$ cat src/rtl/matvec_pkg.sv
// Shared constants, FSM state type and lane scheduling helper for the matvec engine.
package matvec_pkg;

  localparam int unsigned DIM    = 8;
  localparam int unsigned DATA_W = 8;
  localparam int unsigned ACC_W  = 24;
  localparam int unsigned B_SEL  = DIM;
  localparam int unsigned STEPS  = 2 * DIM - 1;
  localparam int unsigned STEP_W = $clog2(STEPS);
  localparam int unsigned CNT_W  = $clog2(DIM + 1);

  typedef enum logic [1:0] {
    FILL,
    COMPUTE,
    DONE
  } state_t;

  // Lane i consumes its A row during steps i .. i+DIM-1 of the systolic sweep.
  function automatic logic lane_active(input int unsigned t, input int unsigned i);
    return (t >= i) && (t < i + DIM);
  endfunction

endpackage

$ cat src/rtl/byte_fifo.sv
// Synchronous FIFO with first-word-fall-through output and occupancy count.
module byte_fifo #(
  parameter int unsigned DEPTH = 8,
  parameter int unsigned WIDTH = 8
) (
  input  logic                       clk,
  input  logic                       rst,
  input  logic                       push,
  input  logic                       pop,
  input  logic [WIDTH-1:0]           din,
  output logic [WIDTH-1:0]           dout,
  output logic [$clog2(DEPTH+1)-1:0] count,
  output logic                       full,
  output logic                       empty
);

  localparam int unsigned PTR_W = (DEPTH > 1) ? $clog2(DEPTH) : 1;
  localparam int unsigned CNT_W = $clog2(DEPTH + 1);

  logic [WIDTH-1:0] mem [DEPTH];
  logic [PTR_W-1:0] wr_ptr;
  logic [PTR_W-1:0] rd_ptr;
  logic             do_push;
  logic             do_pop;

  function automatic logic [PTR_W-1:0] bump(input logic [PTR_W-1:0] p);
    return (p == PTR_W'(DEPTH - 1)) ? '0 : p + PTR_W'(1);
  endfunction

  assign full    = (count == CNT_W'(DEPTH));
  assign empty   = (count == '0);
  assign do_push = push && !full;
  assign do_pop  = pop && !empty;
  assign dout    = mem[rd_ptr];

  always_ff @(posedge clk) begin
    if (do_push) mem[wr_ptr] <= din;
  end

  always_ff @(posedge clk) begin
    if (rst) begin
      wr_ptr <= '0;
      rd_ptr <= '0;
      count  <= '0;
    end else begin
      if (do_push) wr_ptr <= bump(wr_ptr);
      if (do_pop)  rd_ptr <= bump(rd_ptr);
      case ({do_push, do_pop})
        2'b10:   count <= count + CNT_W'(1);
        2'b01:   count <= count - CNT_W'(1);
        default: count <= count;
      endcase
    end
  end

endmodule

$ cat src/rtl/matvec_engine.sv
// Buffers DIM A rows plus the B vector, then sweeps them systolically through DIM MAC lanes (C = A x B).
// Build option: define MATVEC_SIGNED_EN for two's-complement elements and signed accumulation.
module matvec_engine
  import matvec_pkg::*;
(
  input  logic                  clk,
  input  logic                  rst,
  input  logic [DATA_W-1:0]     fifo_data,
  input  logic [3:0]            fifo_sel,
  input  logic                  fifo_wren,
  input  logic                  clear,
  output logic                  busy,
  output logic                  done,
  output logic                  err,
  output logic [DIM*ACC_W-1:0]  result
);

  state_t            state;
  state_t            state_next;
  logic [STEP_W-1:0] step;
  int unsigned       t_now;
  logic              flush;

  logic [DATA_W-1:0] q   [DIM+1];
  logic [CNT_W-1:0]  cnt [DIM+1];
  logic [DIM:0]      push;
  logic [DIM:0]      pop;
  logic [DIM:0]      full;
  logic [DIM:0]      empty;
  logic [DIM-1:0]    lane_en;
  logic              all_full;
  logic              sel_legal;
  logic              target_full;
  logic              wr_ok;
  logic              wr_drop;

  logic [DATA_W-1:0] b_sr [DIM-1];

  assign flush     = rst || clear;
  assign t_now     = 32'(step);
  assign sel_legal = (fifo_sel <= 4'(B_SEL));

  // Write routing; clear wins over a simultaneous write, which is then neither stored nor flagged.
  always_comb begin
    push        = '0;
    target_full = 1'b0;
    for (int unsigned k = 0; k <= DIM; k++) begin
      if (fifo_sel == 4'(k)) target_full = full[k];
    end
    wr_ok   = fifo_wren && !clear && (state == FILL) && sel_legal && !target_full;
    wr_drop = fifo_wren && !clear && !wr_ok;
    for (int unsigned k = 0; k <= DIM; k++) begin
      push[k] = wr_ok && (fifo_sel == 4'(k));
    end
  end

  always_comb begin
    all_full = 1'b1;
    for (int unsigned k = 0; k <= DIM; k++) begin
      if (cnt[k] != CNT_W'(DIM)) all_full = 1'b0;
    end
  end

  always_comb begin
    lane_en = '0;
    pop     = '0;
    if (state == COMPUTE) begin
      for (int unsigned i = 0; i < DIM; i++) begin
        lane_en[i] = lane_active(t_now, i);
        pop[i]     = lane_en[i] && !empty[i];
      end
      pop[B_SEL] = (t_now < DIM) && !empty[B_SEL];
    end
  end

  for (genvar k = 0; k <= DIM; k++) begin : g_fifo
    byte_fifo #(
      .DEPTH(DIM),
      .WIDTH(DATA_W)
    ) u_fifo (
      .clk  (clk),
      .rst  (flush),
      .push (push[k]),
      .pop  (pop[k]),
      .din  (fifo_data),
      .dout (q[k]),
      .count(cnt[k]),
      .full (full[k]),
      .empty(empty[k])
    );
  end

  // B skew chain: b_sr[k] carries the B element popped k+1 steps ago.
  always_ff @(posedge clk) begin
    if (flush) begin
      for (int unsigned k = 0; k < DIM - 1; k++) b_sr[k] <= '0;
    end else if (state == COMPUTE) begin
      b_sr[0] <= pop[B_SEL] ? q[B_SEL] : '0;
      for (int unsigned k = 1; k < DIM - 1; k++) b_sr[k] <= b_sr[k-1];
    end
  end

  for (genvar i = 0; i < DIM; i++) begin : g_lane
    logic [DATA_W-1:0]   b_in;
    logic [2*DATA_W-1:0] prod;
    logic [ACC_W-1:0]    prod_ext;
    logic [ACC_W-1:0]    acc;

    if (i == 0) begin : g_head
      assign b_in = q[B_SEL];
    end else begin : g_tap
      assign b_in = b_sr[i-1];
    end

`ifdef MATVEC_SIGNED_EN
    assign prod = $signed({{DATA_W{q[i][DATA_W-1]}}, q[i]})
                * $signed({{DATA_W{b_in[DATA_W-1]}}, b_in});
    assign prod_ext = {{(ACC_W-2*DATA_W){prod[2*DATA_W-1]}}, prod};
`else
    assign prod = {{DATA_W{1'b0}}, q[i]} * {{DATA_W{1'b0}}, b_in};
    assign prod_ext = {{(ACC_W-2*DATA_W){1'b0}}, prod};
`endif

    always_ff @(posedge clk) begin
      if (flush) begin
        acc <= '0;
      end else if (lane_en[i]) begin
        acc <= acc + prod_ext;
      end
    end

    assign result[i*ACC_W +: ACC_W] = acc;
  end

  always_ff @(posedge clk) begin
    if (flush) state <= FILL;
    else       state <= state_next;
  end

  always_comb begin
    state_next = state;
    case (state)
      FILL:    if (all_full) state_next = COMPUTE;
      COMPUTE: if (step == STEP_W'(STEPS - 1)) state_next = DONE;
      DONE:    state_next = DONE;
      default: state_next = FILL;
    endcase
  end

  always_comb begin
    busy = (state == COMPUTE);
    done = (state == DONE);
  end

  always_ff @(posedge clk) begin
    if (flush || state != COMPUTE) step <= '0;
    else                           step <= step + STEP_W'(1);
  end

  always_ff @(posedge clk) begin
    if (rst)          err <= 1'b0;
    else if (wr_drop) err <= 1'b1;
  end

endmodule

$ cat config.mk
export PLATFORM = ihp-sg13g2
export DESIGN_NAME = matvec_engine
export DESIGN_NICKNAME = d
export VERILOG_FILES = /design/src/rtl/matvec_pkg.sv /design/src/rtl/byte_fifo.sv /design/src/rtl/matvec_engine.sv
export SDC_FILE = /design/constraint.sdc
export NUM_CORES = 2
export LEC_CHECK = 0
export ABC_CLOCK_PERIOD_IN_PS = 3800
export BUFFER_PORTS_ARGS = -buffer_cell sg13g2_buf_2
export CAP_MARGIN = 40
export CORE_MARGIN = 22
export CORE_UTILIZATION = 40
export CTS_BUF_LIST = sg13g2_buf_8
export DETAILED_ROUTE_END_ITERATION = 16
export HOLD_SLACK_MARGIN = 0.12
export MAX_ROUTING_LAYER = Metal4
export PLACE_DENSITY = 0.54
export SLEW_MARGIN = 20
export SYNTH_ARGS = -nofsm -noshare
export SYNTH_HDL_FRONTEND = slang
export SYNTH_SLANG_ARGS = --single-unit
$ cat constraint.sdc
create_clock -name clk -period 3.8 [get_ports clk]
set_input_delay 0.57 -clock clk [delete_from_list [all_inputs] [get_ports clk]]
set_output_delay 0.57 -clock clk [all_outputs]
set_load 0.05 [all_outputs]
==> reports/results.txt <==
TritonCTS built the clock tree. Dividing the detail-routed via count by the number of cells gives 5.941. In the global route stage, overall resource usage came out at 12.34%. The tap cell count was 0; the worst-skew pair later-pin latency was 0.50 ns. The final worst setup slack came out at -0.1929 ns. STA classifies the critical path startpoint as a flip-flop.

For the worst setup path, the data arrival time is 4.36 ns. For the finished layout, the period the worst path requires is 3.993 ns. The final-report max-slew violation count was 0; the combinational cell fraction of total power was 6.6%.

The commonest cells after synthesis are 1059 x sg13g2_nand2_1, 948 x sg13g2_dfrbpq_1, 902 x sg13g2_buf_1. The run gives 284.3 mm as the total wire length after detailed routing. Buffers inserted to repair hold after CTS numbered 0.

For this run, the detailed router's first-pass iteration total came to 5. Along the worst hold path, the cell count comes to 2. The register area is 46470 um^2. In this run the cell area of the synthesized design comes to 136200 um^2. The required time reported for the critical path endpoint is 4.17 ns, and the estimated wirelength of the detail-placed design is 223.2 mm. Port buffer count: 210.

The clock arrives with 0.02973 ns of skew. By instance count, the leading cell after synthesis is sg13g2_nand2_1. Final hold analysis gives a worst-case slack of 0.2525 ns. STA classifies the critical path endpoint as a flip-flop. The internal portion of the total power is 17.74 mW. The largest stage delay on the critical path is 0.28 ns. The overall power after layout is 21.49 mW, and the final core utilization is 44.80%.

The tools report the overall die area as 393700 um^2. The floorplan step set the die width to 627.5 um. The area of the multi-input gates was 76870 um^2. Average instance area after synthesis: 14.86 um^2.

The cell type with the largest total area after synthesis was sg13g2_dfrbpq_1. The number of antenna violations at the first check in global routing is 5. Routed wirelength normalized by instance count: 26.15 um. Clock input transition at the sequential cells of the worst setup and hold paths: 0.03 ns. The finished cells cover 152100 um^2. Relative to the synthesized area, the layout overhead comes to 11.69%. The origin of the worst min-delay path was rst. Sequential cells were found to cover 34.11% of the synthesized design area. Dividing total power by cell area gives a power density of 141.3 nW/um^2.

The number of failing hold endpoints at the final stage came out at 0. After filler insertion, the fill cell instance count of the layout stands at 20610. At the pin with the least slew margin, the transition time is 0.7031 ns. From bottom edge to top edge, the die measures 627.5 um.

The final reports fail on fanout limit, setup timing. Once the floorplan was initialized, standard cells occupied 40.11% of the core. The tools report the endpoint of the most critical register-to-register path as g_lane[4].acc[19]. The tools report the total number of vias as 64580.

The total area inside the core boundary comes to 339500 um^2. The post-route non-filler standard cell count came out at 10870. Setup total negative slack on the finished layout was measured at -1.234 ns. The instance count of the mapped netlist is 9164, and the switching power is 3.739 mW.

Together, buffers and inverters on the worst path number 8. At the end of the flow, the number of nets in the layout was 10860. Of the available clock period, the critical path in the final layout requires 105.1%.

The run finished, with violations left. The tools report the headroom to the max-slew limit as 71.96%. Class of the tightest hold or removal check: primary input to flip-flop. In this run the static leakage power is 12390 nW. Setup repair after global routing could not meet its margin everywhere.

The total instance count after detailed placement was 10330. The worst register-to-register path has a setup slack of -0.19 ns. The tools report the Yosys warning count as 1.

The detail route stage leaves a number of antenna-violating nets equal to 0. The root cell of the clock tree was sg13g2_buf_8. For the worst flop-to-flop path, the logic depth is 29. The most numerous cell type found on the critical path is sg13g2_buf_8. The largest individual stage delay along the critical path comes from the cell sg13g2_mux4_1.

Yosys attributes the largest share of cell area to sg13g2_dfrbpq_1 34%, sg13g2_mux2_1 9.2%, sg13g2_xnor2_1 7.7%, sg13g2_nand2_1 5.6%, sg13g2_buf_1 4.8%. The path with the worst hold slack has its endpoint at err. The clock passes through at most 4 buffers. The tools report the total placed instance area as 143700 um^2.

The pin count of the biggest net entering global routing was 17. The highest net fanout along the worst path works out to 7. Via count of the first global-routing pass: 64120.

The top cell type by area accounts for 34.11% of the synthesized area. The peak clock frequency supported by timing is 250.4 MHz. The standard-cell row count is 154.

At the end of routability-driven placement, the weighted congestion stood at 0.6055. For the number of design-rule violations left by the first detailed-router iteration, the log shows 3078. The logs give 433.8 mm for the first-pass GRT wire length and 0 for the number of remaining DRC errors. Sequential group share of total power: 63.5%. The logs give 1 for the max-fanout violation count and 0 for the overall overflow remaining after global route.

The number of top-level pins is 211. For this run, the leading register cell type out of synthesis is sg13g2_dfrbpq_1. Counting every sink on the clock net gives 948. Buffers inserted during clock tree synthesis total 173. Per report_power, the clock group accounts for 29.9% of the total. Critical path start-end classification: flip-flop to flip-flop.

The tool flagged a number of max-cap violations equal to 0. The family with the most delay on the worst path was simple AND/OR/NAND/NOR gates. The tools report the largest voltage drop on the vdd net as 16.92 mV. The number of synthesized register bits is 948. The tools report the number of H-tree levels as 5. The run gives 41 as the number of distinct library cells after synthesis.

In the final layout, the share of cells above drive strength 1 is 8.446%. The switching share of power was 17.40%. The final number of setup-violating endpoints came out at 10. At the placement stage, the worst setup path has a slack of -0.1995 ns.
repair_timing:
item / CTS / global route
gates resized for setup: 41 / 257
setup endpoints to repair: 38 / 83
pin swaps: 63 / 338
setup buffers: 71 / 280
power by group through the flow:
stage,Clock (mW),Sequential (mW),Combinational [mW]
CTS,6.54,13.6,1.34
floorplan,0,13.8,1.04
global route,6.98,13.6,1.57
finish,6.42,13.6,1.42
detailed placement,0,13.8,1.32
global placement,0,13.8,1.31
metal layers:
layer / vias to the layer above / track usage, % / wire [um]
Metal1: 34040 / - / -
Metal2: 29230 / 21.68 / 151300
Metal3: 1313 / 14.62 / 124700
Metal4: 0 / 0.1527 / 8276
Metal5: - / - / 0
how the worst max path moves through the flow:
| stage | startpoint | endpoint | cells after the start |
|---|---|---|---|
| finish | flip-flop | g_lane[4].acc[19] | 29 |
| global route | flip-flop | g_lane[4].acc[19] | 31 |
| global placement | flip-flop | g_lane[4].acc[22] | 26 |
| detailed placement | flip-flop | g_lane[4].acc[22] | 27 |
| CTS | flip-flop | g_lane[4].acc[22] | 27 |
| floorplan | flip-flop | g_lane[4].acc[22] | 30 |
cell families after synthesis:
family	Yosys count	synth area share, %
mux	835	13.19
xor+xnor	1022	10.89
other cells	1	0.005330
buf+inv	1553	9.865
compound gates	1637	12.31
flops	948	34.11
simple gates	3168	19.63
sequential cells by signal, summed over array words and instances (netlist names), named ones only:
| name | count |
|---|---|
| err | 1 |
| state | 2 |
| g_fifo.u_fifo.mem | 576 |
| g_fifo.u_fifo.count | 36 |
| g_lane.acc | 192 |
| g_fifo.u_fifo.rd_ptr | 27 |
| b_sr | 56 |
| step | 4 |
| g_fifo.u_fifo.wr_ptr | 27 |
final cells by class:
cell class	instances	area share [%]
clock buffers	183	2.838
repair buffers	1839	10.48
flip-flops and latches	948	30.55
multi-input cells	6662	50.54
clock inverters	14	0.05726
inverters	275	0.9938
tie cells	948	4.524
diodes	2	0.007158
layout by cell type, fill, tap and decap left out, types with 99 or more instances in the layout:
| cell | count |
|---|---|
| sg13g2_buf_2 | 390 |
| sg13g2_nor3_1 | 124 |
| sg13g2_or2_1 | 99 |
| sg13g2_o21ai_1 | 549 |
| sg13g2_a21oi_1 | 515 |
| sg13g2_dfrbpq_1 | 934 |
| sg13g2_a21o_1 | 170 |
| sg13g2_mux4_1 | 141 |
| sg13g2_xnor2_1 | 723 |
| sg13g2_nand4_1 | 155 |
| sg13g2_nor2b_1 | 101 |
| sg13g2_xor2_1 | 299 |
| sg13g2_buf_1 | 1321 |
| sg13g2_inv_1 | 275 |
| sg13g2_nand2b_1 | 153 |
| sg13g2_tiehi | 948 |
| sg13g2_buf_8 | 255 |
| sg13g2_and2_1 | 199 |
| sg13g2_nor2_1 | 703 |
| sg13g2_a22oi_1 | 193 |
| sg13g2_a221oi_1 | 160 |
| sg13g2_nand2_1 | 1033 |
| sg13g2_nand3_1 | 296 |
| sg13g2_mux2_1 | 661 |
No activity file was read; power rests on OpenSTA's default activity.
